### src/rtl/mesh_noc_ni_pkg.sv
// -----------------------------------------------------------------------------
// mesh_noc_ni_pkg
//   Shared definitions for the mesh network interface:
//     - packet field width / offset helpers (layout is {data, row, col},
//       col in the LSBs)
//     - TX state machine encoding
//     - bit indices of the sticky error vector
// -----------------------------------------------------------------------------
package mesh_noc_ni_pkg;

   // TX path state machine
   typedef enum logic [1:0] {
      TX_IDLE  = 2'd0,
      TX_SEND  = 2'd1,
      TX_STALL = 2'd2
   } tx_state_e;

   // Sticky error vector bit positions
   localparam int ERR_TX_OVRFLW = 0;  // mesh reported overflow of its input FIFO
   localparam int ERR_RX_OVRFLW = 1;  // packet arrived while RX FIFO full
   localparam int ERR_MISROUTE  = 2;  // packet arrived addressed to another node

   // Total packet width
   function automatic int pckt_width(input int data_w, input int row_w, input int col_w);
      return data_w + row_w + col_w;
   endfunction

   // LSB position of the row field
   function automatic int row_lsb(input int col_w);
      return col_w;
   endfunction

   // LSB position of the payload field
   function automatic int data_lsb(input int row_w, input int col_w);
      return row_w + col_w;
   endfunction

endpackage

### src/rtl/mesh_noc_ni_fifo.sv
// -----------------------------------------------------------------------------
// ni_sync_fifo
//   Single-clock first-word-fall-through FIFO with 2**DEPTH_W entries.
//   Pointers carry one extra MSB so full and empty are distinguishable.
//   Ports:
//     clk, rst     clock, synchronous active-high reset (empties the FIFO)
//     push, din    write request and data; ignored while full
//     pop          read request; ignored while empty
//     head         oldest entry (valid while !empty)
//     full, empty  occupancy flags
// -----------------------------------------------------------------------------
module ni_sync_fifo #(
   parameter int WIDTH   = 8,
   parameter int DEPTH_W = 2
) (
   input  logic             clk,
   input  logic             rst,
   input  logic             push,
   input  logic [WIDTH-1:0] din,
   input  logic             pop,
   output logic [WIDTH-1:0] head,
   output logic             full,
   output logic             empty
);

   localparam int DEPTH = 2 ** DEPTH_W;
   localparam logic [DEPTH_W:0] PTR_ONE = {{DEPTH_W{1'b0}}, 1'b1};

   logic [WIDTH-1:0] mem [DEPTH];
   logic [DEPTH_W:0] wr_ptr;
   logic [DEPTH_W:0] rd_ptr;
   logic             do_push;
   logic             do_pop;

   assign do_push = push && !full;
   assign do_pop  = pop && !empty;

   // Same index with different wrap bit means the writer is a lap ahead.
   assign empty = (wr_ptr == rd_ptr);
   assign full  = (wr_ptr[DEPTH_W] != rd_ptr[DEPTH_W]) &&
                  (wr_ptr[DEPTH_W-1:0] == rd_ptr[DEPTH_W-1:0]);
   assign head  = mem[rd_ptr[DEPTH_W-1:0]];

   always_ff @(posedge clk) begin
      if (rst) begin
         wr_ptr <= '0;
         rd_ptr <= '0;
      end else begin
         if (do_push) wr_ptr <= wr_ptr + PTR_ONE;
         if (do_pop)  rd_ptr <= rd_ptr + PTR_ONE;
      end
   end

   // Storage needs no reset; occupancy is tracked by the pointers alone.
   always_ff @(posedge clk) begin
      if (do_push && !rst) mem[wr_ptr[DEPTH_W-1:0]] <= din;
   end

endmodule

### src/rtl/mesh_noc_ni.sv
// -----------------------------------------------------------------------------
// mesh_noc_ni
//   Network interface between a resource and one node of a ROW_N x COL_M mesh.
//
//   TX: resource messages {data,row,col} are queued in a TX FIFO, moved into an
//       output register and written to the mesh with a one-cycle ni_wren_o
//       strobe while the mesh is not full. Stalls hold the packet.
//   RX: packets from the mesh are checked against this node's coordinates;
//       matching payloads go into an FWFT RX FIFO, misrouted ones are dropped,
//       packets arriving while the RX FIFO is full are dropped and reported
//       with a registered ni_ovrflw_o pulse.
//
//   Handshakes: tx side transfers when tx_valid_i && tx_ready_o on a rising
//   edge; rx side transfers when rx_valid_o && rx_ready_i on a rising edge.
//   Valid never depends on ready. The mesh side is strobe based: ni_wren_o /
//   noc_wren_i each mean "one packet this cycle", throttled by the full flags.
//
//   Ports:
//     clk_i, rst_i                      clock, synchronous active-high reset
//     tx_valid_i/tx_ready_o             resource TX handshake
//     tx_row_i, tx_col_i, tx_data_i     destination and payload
//     ni_pckt_o, ni_wren_o              packet and strobe into the mesh
//     noc_full_i, noc_ovrflw_i          mesh input FIFO status
//     noc_pckt_i, noc_wren_i            packet and strobe from the mesh
//     ni_full_o, ni_ovrflw_o            RX FIFO status back to the mesh
//     rx_valid_o/rx_ready_i, rx_data_o  resource RX handshake and payload
//     err_o                             sticky {misroute, rx_ovrflw, tx_ovrflw}
//     tx_cnt_o, rx_cnt_o                wrapping packet counters
// -----------------------------------------------------------------------------
module mesh_noc_ni
   import mesh_noc_ni_pkg::*;
#(
   parameter int ROW_N        = 3,
   parameter int COL_M        = 3,
   parameter int PCKT_DATA_W  = 8,
   parameter int FIFO_DEPTH_W = 2,
   parameter int ROW_CORD     = 0,
   parameter int COL_CORD     = 0,
   localparam int ROW_W  = $clog2(ROW_N),
   localparam int COL_W  = $clog2(COL_M),
   localparam int PCKT_W = pckt_width(PCKT_DATA_W, ROW_W, COL_W)
) (
   input  logic                   clk_i,
   input  logic                   rst_i,
   input  logic                   tx_valid_i,
   output logic                   tx_ready_o,
   input  logic [ROW_W-1:0]       tx_row_i,
   input  logic [COL_W-1:0]       tx_col_i,
   input  logic [PCKT_DATA_W-1:0] tx_data_i,
   output logic [PCKT_W-1:0]      ni_pckt_o,
   output logic                   ni_wren_o,
   input  logic                   noc_full_i,
   input  logic                   noc_ovrflw_i,
   input  logic [PCKT_W-1:0]      noc_pckt_i,
   input  logic                   noc_wren_i,
   output logic                   ni_full_o,
   output logic                   ni_ovrflw_o,
   output logic                   rx_valid_o,
   input  logic                   rx_ready_i,
   output logic [PCKT_DATA_W-1:0] rx_data_o,
   output logic [2:0]             err_o,
   output logic [15:0]            tx_cnt_o,
   output logic [15:0]            rx_cnt_o
);

   localparam int ROW_LSB  = row_lsb(COL_W);
   localparam int DATA_LSB = data_lsb(ROW_W, COL_W);
   localparam logic [ROW_W-1:0] OWN_ROW = ROW_W'(ROW_CORD);
   localparam logic [COL_W-1:0] OWN_COL = COL_W'(COL_CORD);

   // ---------------------------------------------------------------- TX path
   tx_state_e          tx_state_q, tx_state_d;
   logic               tx_full, tx_empty;
   logic [PCKT_W-1:0]  tx_head;
   logic               tx_push, tx_pop, tx_load, tx_wren;
   logic [PCKT_W-1:0]  pckt_q;
   logic [15:0]        tx_cnt_q;

   // Ready is forced high during reset; the FIFO is held empty then anyway.
   assign tx_ready_o = !tx_full || rst_i;
   assign tx_push    = tx_valid_i && tx_ready_o && !rst_i;

   ni_sync_fifo #(
      .WIDTH   (PCKT_W),
      .DEPTH_W (FIFO_DEPTH_W)
   ) u_tx_fifo (
      .clk   (clk_i),
      .rst   (rst_i),
      .push  (tx_push),
      .din   ({tx_data_i, tx_row_i, tx_col_i}),
      .pop   (tx_pop),
      .head  (tx_head),
      .full  (tx_full),
      .empty (tx_empty)
   );

   always_ff @(posedge clk_i) begin
      if (rst_i) tx_state_q <= TX_IDLE;
      else       tx_state_q <= tx_state_d;
   end

   always_comb begin
      tx_state_d = tx_state_q;
      tx_pop     = 1'b0;
      tx_load    = 1'b0;
      tx_wren    = 1'b0;
      case (tx_state_q)
         TX_IDLE: begin
            if (!tx_empty) begin
               tx_pop     = 1'b1;
               tx_load    = 1'b1;
               tx_state_d = TX_SEND;
            end
         end
         TX_SEND: begin
            if (noc_full_i) begin
               tx_state_d = TX_STALL;
            end else begin
               tx_wren = 1'b1;
               // Refill the output register in the write cycle so queued
               // packets go out on consecutive cycles.
               if (!tx_empty) begin
                  tx_pop  = 1'b1;
                  tx_load = 1'b1;
               end else begin
                  tx_state_d = TX_IDLE;
               end
            end
         end
         TX_STALL: begin
            if (!noc_full_i) tx_state_d = TX_SEND;
         end
         default: tx_state_d = TX_IDLE;
      endcase
   end

   always_ff @(posedge clk_i) begin
      if (rst_i) begin
         pckt_q   <= '0;
         tx_cnt_q <= '0;
      end else begin
         if (tx_load) pckt_q   <= tx_head;
         if (tx_wren) tx_cnt_q <= tx_cnt_q + 16'd1;
      end
   end

   // Strobe is combinational from the held state, so it can never coincide
   // with noc_full_i and needs no extra pipeline stage.
   assign ni_wren_o = tx_wren && !rst_i;
   assign ni_pckt_o = pckt_q;
   assign tx_cnt_o  = tx_cnt_q;

   // ---------------------------------------------------------------- RX path
   logic [ROW_W-1:0]       rx_row;
   logic [COL_W-1:0]       rx_col;
   logic [PCKT_DATA_W-1:0] rx_payload;
   logic                   rx_full, rx_empty;
   logic                   rx_match, rx_push, rx_pop;
   logic                   rx_drop_full, rx_misroute;
   logic                   ovrflw_q;
   logic [2:0]             err_q;
   logic [15:0]            rx_cnt_q;

   assign rx_col     = noc_pckt_i[COL_W-1:0];
   assign rx_row     = noc_pckt_i[ROW_LSB +: ROW_W];
   assign rx_payload = noc_pckt_i[DATA_LSB +: PCKT_DATA_W];
   assign rx_match   = (rx_row == OWN_ROW) && (rx_col == OWN_COL);

   // Fullness is judged before any same-cycle pop: a push into a full FIFO is
   // an overflow even if the resource drains an entry in that cycle.
   assign rx_drop_full = noc_wren_i && rx_full && !rst_i;
   assign rx_misroute  = noc_wren_i && !rx_full && !rx_match && !rst_i;
   assign rx_push      = noc_wren_i && !rx_full && rx_match && !rst_i;
   assign rx_pop       = rx_valid_o && rx_ready_i;

   ni_sync_fifo #(
      .WIDTH   (PCKT_DATA_W),
      .DEPTH_W (FIFO_DEPTH_W)
   ) u_rx_fifo (
      .clk   (clk_i),
      .rst   (rst_i),
      .push  (rx_push),
      .din   (rx_payload),
      .pop   (rx_pop),
      .head  (rx_data_o),
      .full  (rx_full),
      .empty (rx_empty)
   );

   always_ff @(posedge clk_i) begin
      if (rst_i) begin
         ovrflw_q <= 1'b0;
         err_q    <= '0;
         rx_cnt_q <= '0;
      end else begin
         ovrflw_q <= rx_drop_full;
         if (noc_ovrflw_i) err_q[ERR_TX_OVRFLW] <= 1'b1;
         if (rx_drop_full) err_q[ERR_RX_OVRFLW] <= 1'b1;
         if (rx_misroute)  err_q[ERR_MISROUTE]  <= 1'b1;
         if (rx_pop)       rx_cnt_q <= rx_cnt_q + 16'd1;
      end
   end

   assign ni_full_o   = rx_full && !rst_i;
   assign rx_valid_o  = !rx_empty && !rst_i;
   assign ni_ovrflw_o = ovrflw_q;
   assign err_o       = err_q;
   assign rx_cnt_o    = rx_cnt_q;

endmodule
### config.mk
export PLATFORM = ihp-sg13g2
export DESIGN_NAME = mesh_noc_ni
export DESIGN_NICKNAME = d
export VERILOG_FILES = /design/src/rtl/mesh_noc_ni_pkg.sv /design/src/rtl/mesh_noc_ni_fifo.sv /design/src/rtl/mesh_noc_ni.sv
export SDC_FILE = /design/constraint.sdc
export NUM_CORES = 1
export LEC_CHECK = 0
export BUFFER_PORTS_ARGS = -buffer_cell sg13g2_buf_4
export CORE_ASPECT_RATIO = 1.2
export CORE_UTILIZATION = 55
export CTS_CLUSTER_SIZE = 6
export DETAILED_ROUTE_END_ITERATION = 6
export PLACE_DENSITY = 0.79
export SYNTH_ARGS = -nofsm -noshare
export SYNTH_HDL_FRONTEND = slang
export SYNTH_SLANG_ARGS = --single-unit
### constraint.sdc
create_clock -name clk_i -period 3.06 [get_ports clk_i]
set_input_delay 0.612 -clock clk_i [delete_from_list [all_inputs] [get_ports clk_i]]
set_output_delay 0.612 -clock clk_i [all_outputs]
set_load 0.1 [all_outputs]
---- Word level (Yosys, flattened, before mapping) ----
Memories as Yosys holds them, arrays and structs flattened. A register that Yosys moved wholly into a read port is not among the register bits.
Cells that the tools add are included.
word-level totals
  memory bits (writable) .................. 80
  input port bits ......................... 31
  memories kept ........................... 2
  flip-flop bits (word level) ............. 50
memory list
  memory         depth  bits a word  read ports  clocked after memory_dff  wr ports  RTL line                RTL
  u_tx_fifo.mem  4      12           1           1                         1         mesh_noc_ni_fifo.sv:29  logic [WIDTH-1:0] mem [DEPTH];
  u_rx_fifo.mem  4      8            1           1                         1         mesh_noc_ni_fifo.sv:29
cells by class
  eq/ne operators ......................... 11
  reductions and logical operators ........ 33
  mux-type cells .......................... 16
  add/subtract/negate cells ............... 6
operator list
  kind                                                  count
  adder 16 x 1 -> 16 bit (second input constant)        2
  logical AND 1 bit                                     22
  adder 3 x 1 -> 3 bit (second input constant)          4
  2-to-1 mux 2 bit                                      6
  2-to-1 mux 1 bit                                      8
  equality test 3 bit                                   2
  zero test 1 bit                                       6
  zero test 2 bit                                       3
  one-hot mux 2 bit (3 select lines)                    1
  equality test 2 bit                                   2
  != test 2 bit (second input constant)                 2
  != test 3 bit (second input constant)                 1
  AND reduction 3 bit                                   1
  equality test 2 x 1 -> 1 bit (second input constant)  1
  equality test 2 bit (second input constant)           1
  != test 1 bit                                         2
  one-hot mux 1 bit (2 select lines)                    1
  logical OR 1 bit                                      1

---- Longest topological paths before layout ----
Gate-level depths: netlist (run 1).
  depth after elaboration ................. 10
  depth in mapped cells ................... 8
  mapped depth without buffers ............ 5

---- Modules after synthesis ----
From an unflattened synthesis (run 1), not the netlist that was laid out.
unflattened totals
  cells, all modules ...................... 570
  area total of the unflattened synthesis .. 12642.6 sq um
modules (own cells, without submodules)
  module                    cells an instance  area each (sq um)  instances  sequential area each (sq um)
  ni_sync_fifo (u_tx_fifo)  171                4711.9             1          2743.4
  mesh_noc_ni               265                4499.7             1          2449.4
  ni_sync_fifo (u_rx_fifo)  134                3431.0             1          1959.6

---- Worst setup path after synthesis (run 1) ----
OpenSTA, ideal clock, no wires.
  path kind ............................... input -> output
  start point ............................. input rst_i
  end point ............................... output ni_wren_o
  arrival ................................. 1.828 ns
  stages .................................. 3
  required time ........................... 2.448 ns
  path slack .............................. 0.620 ns
  buffers on the path ..................... 2
  cell sequence ........................... buf_1 buf_1 nor3_1
between the ends
  cells in the longest elaborated chain, start to end .. 2
ends and longest elaborated chain
  what               RTL line            RTL
  from (decl)        mesh_noc_ni.sv:44   input logic rst_i,
  zero test 1 bit    mesh_noc_ni.sv:149  assign ni_wren_o = tx_wren && !rst_i;
  logical AND 1 bit  mesh_noc_ni.sv:149
  to (decl)          mesh_noc_ni.sv:51   output logic ni_wren_o,
No other way between the ends.

---- Final worst setup path (run 1) ----
  start point ............................. register u_rx_fifo.wr_ptr[0]
  end point ............................... output ni_full_o
between the ends
  cells in the longest elaborated chain, start to end .. 3
ends and longest elaborated chain
  what                    RTL line                RTL
  from (decl)             mesh_noc_ni_fifo.sv:30  logic [DEPTH_W:0] wr_ptr;
  from (signal assigned)  mesh_noc_ni_fifo.sv:49  if (do_push) wr_ptr <= wr_ptr + PTR_ONE;
  equality test 2 bit     mesh_noc_ni_fifo.sv:41  (wr_ptr[DEPTH_W-1:0] == rd_ptr[DEPTH_W-1:0]);
  logical AND 1 bit       mesh_noc_ni_fifo.sv:40  assign full = (wr_ptr[DEPTH_W] != rd_ptr[DEPTH_W]) &&
  logical AND 1 bit       mesh_noc_ni.sv:204      assign ni_full_o = rx_full && !rst_i;
  to (decl)               mesh_noc_ni.sv:56       output logic ni_full_o,
No other way between the ends.

==> impl_metrics.toml, run 1 <==
[yosys]
ys_seq_elements = 144
synth_cells = 517
synth_compound_gate_area_share_pct = 1.43
synth-simple-area-share_pct = 12.2
ys.warnings.count = 1
synth_mux_area_share_pct = 18.4
ys_types = 29
synth_comb_area_leader = "multiplexers"
syn-cell-area_um2 = 12100
synth_xor_area_share_pct = 5.66
ys_seq_area_share_pct = 58.5
avgSynthCellArea_um2 = 23.3
synth_top_flop_cell = "dfrbpq_1"

[drt]
num_vias = 4340
drt-metal2-wl_um = 12100
firstDrtPassIters = 4
metal4WireLength_um = 160
metal3_length_um = 8150
drtAntennaViolNets = 0
drtIter0Drc = 199
drt-total-wl_um = 20400
avgRoutedWirePerCell_um = 25.4
drc = 0
vias_per_cell = 5.41

[critical_path]
critPathTopFamily = "simple AND/OR/NAND/NOR gates"
cp.buffers_inverters = 1
cp.arrival_ps = 1440
worstPathMaxFanout = 7
crit_required_ps = 2450
startpoint_type = "register"
critPathKind = "register to output port"
cp-end-kind = "output port"
path_cells = "xnor2_1 > nand3b_1 > nor2_1 > buf_4"
cp_slowest_cell = "nand3b_1"
slowest_delay_ps = 270

[timing]
drv_fanout = 1
setup_tns_ps = 0
finClkSkew_ps = 5.19
maxSlewViolCount = 0
relSlewSlack_pct = 68.4
fmax_mhz = 487
finalCritPeriodShare_pct = 67.1
setup_violations = 0
rsz0062_at_grt = "false"
fin_crit_ps = 2050
worstMarginPinSlew_ps = 791
hold_violations = 0

[clock_tree]
cts_hold_buf = 0
cts_root_buf = "buf_8"
post_cts_resized = 0
clock_path_buffers = 3
clkTransAtPathRegs_ps = 20
cts-buffers-inserted = 49
cts_setup_buffers = 0
clock-sinks = 144
cts_tree = "built"
clk_latency_ps = 360
htreeDepth = 5

[outcome]
status = "finished with violations"
violations = "fanout limit"

[placed_design]
port_buffers = 90
placed_cells = 737
hpwl_um = 15200
gp_congestion = 0.493

[final_layout]
final_cell_mix = "dfrbpq_1, tiehi, buf_4"
drive_gt1_share_pct = 18.2
area_delta_synth_final_pct = 30.4
fin_nets = 819
instances_no_fill = 802
antenna-diode-count = 0

[power]
totalPowerFinal_w = 0.00628
power_density_nw_per_um2 = 400
p_leak_nw = 487
peakVddDrop_mv = 5.61

[global_route]
antenna_found_initial = 0
grt_overflow = 0
grt_pass1_wl_um = 32400
grt_start_max_net_pins = 17
grt_pass1_vias = 4704
grtUsageTotal_pct = 8.40

[floorplan]
tapCellCount = 0
die-area_um2 = 33600
die_x_um = 170
core_um2 = 21400
rows = 42
start_util_pct = 56.3
pin_count = 91
dieHeight_um = 197

[hold_path]
min_path_type = "register to register"

[job]
max_cap_viol_count = 0
where the power goes:
| group | internal, W | switching (W) | total (W) |
|---|---|---|---|
| registers | 0.00296 | 0.000124 | 0.00308 |
| clock network | 0.00156 | 0.000668 | 0.00223 |
| logic | 0.000415 | 0.000555 | 0.000970 |
final timing paths:
path	start	cells past startpoint	to	slack, ps
setup / recovery	u_rx_fifo.wr_ptr[0]$_SDFFE_PP0P_	4	ni_full_o	1010
hold / removal	ni_pckt_o[0]$_SDFFE_PP0P_	2	ni_pckt_o[0]$_SDFFE_PP0P_	310
setup reg to reg	u_rx_fifo.wr_ptr[0]$_SDFFE_PP0P_	5	u_rx_fifo.mem[2][7]$_DFFE_PP_	1250
hold reg to reg	ni_pckt_o[0]$_SDFFE_PP0P_	2	ni_pckt_o[0]$_SDFFE_PP0P_	310
kinds of logic after synthesis:
logic type	after synthesis
compound gates	19
xor+xnor	47
buf+inv	40
flops	144
mux	100
other cells	1
simple gates	166
worst reg2reg max path: cells and delay by family, from the launching register on:
kind             cells  stage delay [ps]
XOR/XNOR             1              120
multiplexers         1              300
AND/OR/NAND/NOR      3             1000
flip-flops           1              250
Yosys cell counts, types with 4 or more instances:
cell type | n | area share [%]
dfrbpq_1 | 144 | 59
mux2_1 | 80 | 12
nor2_1 | 50 | 3.0
nand2_1 | 37 | 2.2
xor2_1 | 33 | 4.0
mux4_1 | 20 | 6.3
nand4_1 | 20 | 1.8
nand3_1 | 19 | 1.4
a21oi_1 | 15 | 1.1
buf_1 | 15 | 0.90
xnor2_1 | 14 | 1.7
buf_2 | 11 | 0.83
nor2b_1 | 8 | 0.60
and2_1 | 7 | 0.53
nand2b_1 | 6 | 0.45
buf_4 | 5 | 0.60
buf_8 | 5 | 0.98
nand3b_1 | 5 | 0.53
nor3_1 | 4 | 0.30
nor3_2 | 4 | 0.54
o21ai_1 | 4 | 0.30
flip-flops by register name, indices dropped and copies added (netlist names), 2 cells and up, named ones only:
signal and cells:
u_rx_fifo.wr_ptr 3, tx_state_q 2, u_tx_fifo.mem 48, ni_pckt_o 12, u_tx_fifo.wr_ptr 3, u_rx_fifo.mem 32
u_tx_fifo.rd_ptr 3, tx_cnt_o 16, u_rx_fifo.rd_ptr 3, err_o 3, rx_cnt_o 16
layout make-up:
type / count / area (um2)
clock buffer: 49 / 1500
multi-input combinational: 332 / 4540
timing repair buffer: 114 / 1480
fill: 842 / 5690
tie: 144 / 1050
clock inverter: 16 / 87.1
sequential: 144 / 7050
inverter: 3 / 16.3
through the flow:
| stage | hold WS, ps | area, um2 | setup WS [ps] | utilization [%] |
|---|---|---|---|---|
| floorplan | 299 | 13100 | 620 | - |
| global placement | 295 | 14100 | 1000 | 66.0 |
| detailed placement | 300 | 14100 | 861 | 66.0 |
| CTS | 307 | 15700 | 972 | 73.4 |
| global route | 325 | 15700 | 851 | 73.4 |
| finish | 307 | 15700 | 1010 | 73.4 |
routing by layer:
| layer | up-vias | track usage [%] | part of all wire (%) |
|---|---|---|---|
| Metal5 | - | 0 | 0 |
| Metal4 | 0 | 0.0267 | 0.78 |
| Metal3 | 38 | 12.0 | 40 |
| Metal2 | 1957 | 22.7 | 59 |
| Metal1 | 2345 | - | - |
(Power assumes the default switching activity.)
==> inputs of run 2 (changes only) <==
ABC_AREA = 1   (was default)
clock period = 1.93 ns   (was 3.06 ns; I/O delays follow)
==> impl_metrics.toml, run 2 <==
[critical_path]
crit_required_ps = 2170
critPathKind = "register to register"
cp-end-kind = "register"
worstPathMaxFanout = 6
startpoint_type = "register"
r2r.worst_path.cells = 9
cp.arrival_ps = 1900

[clock_tree]
clk_latency_ps = 370
clkTransAtPathRegs_ps = 30
cts_setup_buffers = 0
cts_tree = "built"
cts_root_buf = "buf_8"
cts_hold_buf = 0
htreeDepth = 5
post_cts_resized = 0
clock-sinks = 144
cts-buffers-inserted = 49
clock_path_buffers = 3

[final_layout]
final_cell_mix = "dfrbpq_1, tiehi, nand2_1"
antenna-diode-count = 0
area_delta_synth_final_pct = 34.9
fin_nets = 1028
regArea_um2 = 7050
largest_reg_flops = 48
fillers = 858
design_area_um2 = 15700
drive_gt1_share_pct = 14.9
multi_input_area_um2 = 3910

[drt]
avgRoutedWirePerCell_um = 21.7
metal4WireLength_um = 661
drt-metal2-wl_um = 13000
drc = 0
firstDrtPassIters = 4
num_vias = 5466
drtIter0Drc = 271
drtAntennaViolNets = 0
metal3_length_um = 8210
drt-total-wl_um = 21900
vias_per_cell = 5.41

[timing]
setup_tns_ps = 0
maxSlewViolCount = 0
relSlewSlack_pct = 86.9
rsz0062_at_grt = "false"
worstMarginPinSlew_ps = 327
fmax_mhz = 603
finalCritPeriodShare_pct = 85.9
finClkSkew_ps = 5.67
fin_crit_ps = 1660
setup_violations = 0
drv_fanout = 1
hold_violations = 0

[floorplan]
die-area_um2 = 32600
rows = 41
core_um2 = 20500
die_x_um = 168
pin_count = 91
start_util_pct = 56.8
dieHeight_um = 194
tapCellCount = 0

[power]
power_density_nw_per_um2 = 604
clkPwrFrac_pct = 37.3
p_leak_nw = 416
p_int_w = 0.00737
comb_power_share_pct = 13.7
seq_power_share_pct = 48.9
switching_share_pct = 22.2
power.net_switching_w = 0.00210
peakVddDrop_mv = 13.7

[outcome]
violations = "fanout limit"
status = "finished with violations"

[yosys]
ys_seq_elements = 144
synth_cells = 698
ys.warnings.count = 1
yosys-top-cells-area = "dfrbpq_1, o21ai_1, nand2_1"
syn-cell-area_um2 = 11600
yosysMostFrequentCell = "dfrbpq_1"
ys_seq_area_share_pct = 60.7
synth_top_area_share_pct = 60.7
synth_top_cells_by_count = "dfrbpq_1, nand2_1, o21ai_1, nor2_1, inv_1"
synth_top_flop_cell = "dfrbpq_1"
synth_top_cell_by_area = "dfrbpq_1"
avgSynthCellArea_um2 = 16.6
ys_types = 26

[hold_path]
worstHoldPathCells = 3
min_path_type = "input pin to register"

[job]
max_cap_viol_count = 0

[global_route]
grt_start_max_net_pins = 17
grtUsageTotal_pct = 9.37
grt_overflow = 0
grt_pass1_vias = 5524
grt_pass1_wl_um = 35200
antenna_found_initial = 0

[placed_design]
hpwl_um = 16200
gp_congestion = 0.509
port_buffers = 90
dpl_cell_area_um2 = 14100
==> run 2: cell types whose count changed after synthesis, sizes merged, moves of 11 or more <==
cell / previous run / this run
a21oi: 15 / 58
nand4: 20 / 4
a221oi: 0 / 12
nor3: 8 / 46
inv: 3 / 70
xnor2: 14 / 2
mux2: 80 / 0
o21ai: 4 / 94
nand2: 37 / 112
xor2: 33 / 5
nand3: 19 / 8
mux4: 20 / 0
nor2: 50 / 72
==> run 2: logic make-up (layout without fill, tap and decap cells) <==
group                  Yosys count  count (layout)  share of synthesized area (%)
XOR/XNOR                         7               7                          0.875
other                            1             144                         0.0625
AND/OR/NAND/NOR                267             267                           18.5
buffers and inverters          106             276                           5.58
AO/OA/AOI/OAI                  173             173                           14.2
flip-flops                     144             144                           60.7
==> run 2: cell type report <==
cell class | count | share of cell area (%)
flip-flops and latches | 144 | 45.0
multi-input cells | 447 | 25.0
repair buffers | 141 | 10.7
clock buffers | 49 | 9.60
tie cells | 144 | 6.67
inverters | 70 | 2.48
clock inverters | 16 | 0.556
==> run 2: per-layer routing <==
metal   GRT usage (%)  share of wire, %  up-vias
Metal1              -                 -     2903
Metal2           27.1                59     2446
Metal3           12.4                37      115
Metal5              0             0.023        -
Metal4              0               3.0        2
==> run 2: worst paths after layout <==
| kind | slack [ps] | startpoint | endpoint |
|---|---|---|---|
| hold reg to reg | 290 | u_rx_fifo.mem[2][7]$_DFFE_PP_ | u_rx_fifo.mem[2][7]$_DFFE_PP_ |
| setup / recovery | 270 | tx_state_q[0]$_SDFFE_PP0P_ | tx_cnt_o[15]$_SDFFE_PP0P_ |
| setup reg to reg | 270 | tx_state_q[0]$_SDFFE_PP0P_ | tx_cnt_o[15]$_SDFFE_PP0P_ |
| hold / removal | 200 | noc_wren_i | ni_ovrflw_o$_SDFF_PP0_ |
==> run 2: critical path: stages, from the launching register on <==
cell and delay [ps]:
dfrbpq_1 230, inv_4 40, nor3_2 110, nand4_1 230
nor3_2 170, nand4_1 220, nor3_2 190, nand3_1 180
nand2b_2 60, nor2b_2 100
==> run 2: metrics by stage <==
stage / setup WS [ps] / util [%] / hold slack (ps) / instances / total power (W)
3_3_place_gp: 217 / 68.8 / 277 / 946 / 0.00590
3_5_place_dp: 88.9 / 68.8 / 282 / 946 / 0.00594
4_1_cts: 264 / 76.6 / 171 / 1011 / 0.00949
5_1_grt: 115 / 76.6 / 169 / 1011 / 0.00977
6_report: 271 / 76.6 / 197 / 1011 / 0.00947
2_1_floorplan: 40.0 / - / 268 / 841 / 0.00554
==> run 2: power groups by stage <==
stage | combinational, W | clock (W) | sequential, W
floorplan | 0.000635 | 0 | 0.00491
global placement | 0.00125 | 0 | 0.00465
detailed placement | 0.00128 | 0 | 0.00466
CTS | 0.00129 | 0.00357 | 0.00463
global route | 0.00141 | 0.00371 | 0.00465
finish | 0.00130 | 0.00353 | 0.00463
==> inputs of run 3 (changes only) <==
ABC_AREA = default   (was 1)
==> impl_metrics.toml, run 3 (synthesis results as in run 1) <==
[hold_path]
min_path_type = "input pin to register"

[floorplan]
tapCellCount = 0
rows = 42
die-area_um2 = 33600
core_um2 = 21400
die_x_um = 170
pin_count = 91
start_util_pct = 56.3
dieHeight_um = 197

[critical_path]
cp.depth = 4
r2r_start = "u_rx_fifo.wr_ptr[0]$_SDFFE_PP0P_"
cp_slowest_cell = "nand3b_1"
startpoint_type = "register"
critPathKind = "register to output port"
worst-r2r-setup-slack_ps = 450
cp.buffers_inverters = 1
worstPathMaxFanout = 7
cp.arrival_ps = 1430
cp-end-kind = "output port"
cp-endpoint = "ni_full_o"
startpoint = "u_rx_fifo.wr_ptr[0]$_SDFFE_PP0P_"
slowest_delay_ps = 270
r2r.worst_path.cells = 5
crit_required_ps = 1540
critPathTopFamily = "simple AND/OR/NAND/NOR gates"
path_cells = "xnor2_1 > nand3b_1 > nor2_1 > buf_4"
crit-reg2reg-capture = "u_rx_fifo.mem[0][3]$_DFFE_PP_"

[drt]
avgRoutedWirePerCell_um = 24.6
num_vias = 4374
metal4WireLength_um = 158
drt-metal2-wl_um = 12000
drc = 0
firstDrtPassIters = 4
drtIter0Drc = 180
vias_per_cell = 5.39
metal3_length_um = 7900
drtAntennaViolNets = 0
drt-total-wl_um = 20000

[power]
seq_power_share_pct = 48.8
comb_power_share_pct = 15.6
peakVddDrop_mv = 9.53
power_density_nw_per_um2 = 631
p_leak_nw = 475
p_int_w = 0.00783
clkPwrFrac_pct = 35.6
totalPowerFinal_w = 0.00999
power.net_switching_w = 0.00216
switching_share_pct = 21.7

[clock_tree]
clkTransAtPathRegs_ps = 20
clock_path_buffers = 3
cts-buffers-inserted = 49
clock-sinks = 144
post_cts_resized = 0
cts_hold_buf = 0
htreeDepth = 5
cts_root_buf = "buf_8"
clk_latency_ps = 370
cts_tree = "built"
cts_setup_buffers = 0

[timing]
rsz0062_at_grt = "false"
fmax_mhz = 551
setup_violations = 0
finalCritPeriodShare_pct = 94.1
relSlewSlack_pct = 78.0
finClkSkew_ps = 12.5
drv_fanout = 1
worstMarginPinSlew_ps = 552
fin_crit_ps = 1820
hold_violations = 0
maxSlewViolCount = 0
setup_tns_ps = 0

[final_layout]
antenna-diode-count = 0
instances_no_fill = 812
fillers = 866
area_delta_synth_final_pct = 31.2
fin_nets = 829
fin_util_pct = 73.9
drive_gt1_share_pct = 18.5
design_area_um2 = 15800
multi_input_area_um2 = 4540
regArea_um2 = 7050
final_cell_mix = "dfrbpq_1, tiehi, buf_4"
largest_reg_flops = 48

[global_route]
grt_pass1_wl_um = 31900
grt_pass1_vias = 4741
grt_start_max_net_pins = 17
grtUsageTotal_pct = 8.31
grt_overflow = 0
antenna_found_initial = 0

[outcome]
status = "finished with violations"
violations = "fanout limit"

[job]
max_cap_viol_count = 0

[placed_design]
hpwl_um = 15000
gp_congestion = 0.474
dpl_cell_area_um2 = 14200
port_buffers = 90
placed_cells = 747
[run 3: cell type report]
type	count	share of cell area, %
inverter	3	0.103
tie	144	6.60
clock buffer	49	9.51
sequential	144	44.6
timing repair buffer	124	9.94
clock inverter	16	0.550
multi-input combinational	332	28.7
[run 3: worst register-to-register path, delay by kind of cell (launching register included)]
kind	cells	stage delay [ps]
simple gates	3	740
flops	1	250
mux	1	220
xor+xnor	1	150
[run 3: stage by stage]
step | setup WS (ps) | hold slack [ps]
6_report | 114 | 187
5_1_grt | 12.4 | 152
4_1_cts | 101 | 176
3_5_place_dp | 320 | 277
3_3_place_gp | 420 | 281
2_1_floorplan | 134 | 299
[run 3: routing by layer]
layer	track usage [%]	vias to the layer above	part of all wire (%)
Metal1	-	2362	-
Metal2	22.5	1971	60
Metal3	11.8	41	39
Metal4	0	0	0.79
Metal5	0	-	0
[run 3: worst min path at each step]
stage | cells after the start | slack, ps | endpoint | from
floorplan | 1 | 300 | u_tx_fifo.mem[1][10]$_DFFE_PP_ | u_tx_fifo.mem[1][10]$_DFFE_PP_
global placement | 2 | 280 | err_o[2]$_SDFFE_PP0P_ | err_o[2]$_SDFFE_PP0P_
detailed placement | 2 | 280 | err_o[2]$_SDFFE_PP0P_ | err_o[2]$_SDFFE_PP0P_
CTS | 2 | 180 | ni_pckt_o[2]$_SDFFE_PP0P_ | rst_i
global route | 2 | 150 | ni_pckt_o[5]$_SDFFE_PP0P_ | rst_i
finish | 2 | 190 | ni_pckt_o[5]$_SDFFE_PP0P_ | rst_i
[run 3: power groups by stage]
stage	registers, W	logic, W	clock network (W)
4_1_cts	0.00487	0.00157	0.00359
3_5_place_dp	0.00491	0.00156	0
3_3_place_gp	0.00489	0.00154	0
5_1_grt	0.00491	0.00166	0.00375
2_1_floorplan	0.00517	0.000922	0
6_report	0.00487	0.00156	0.00356
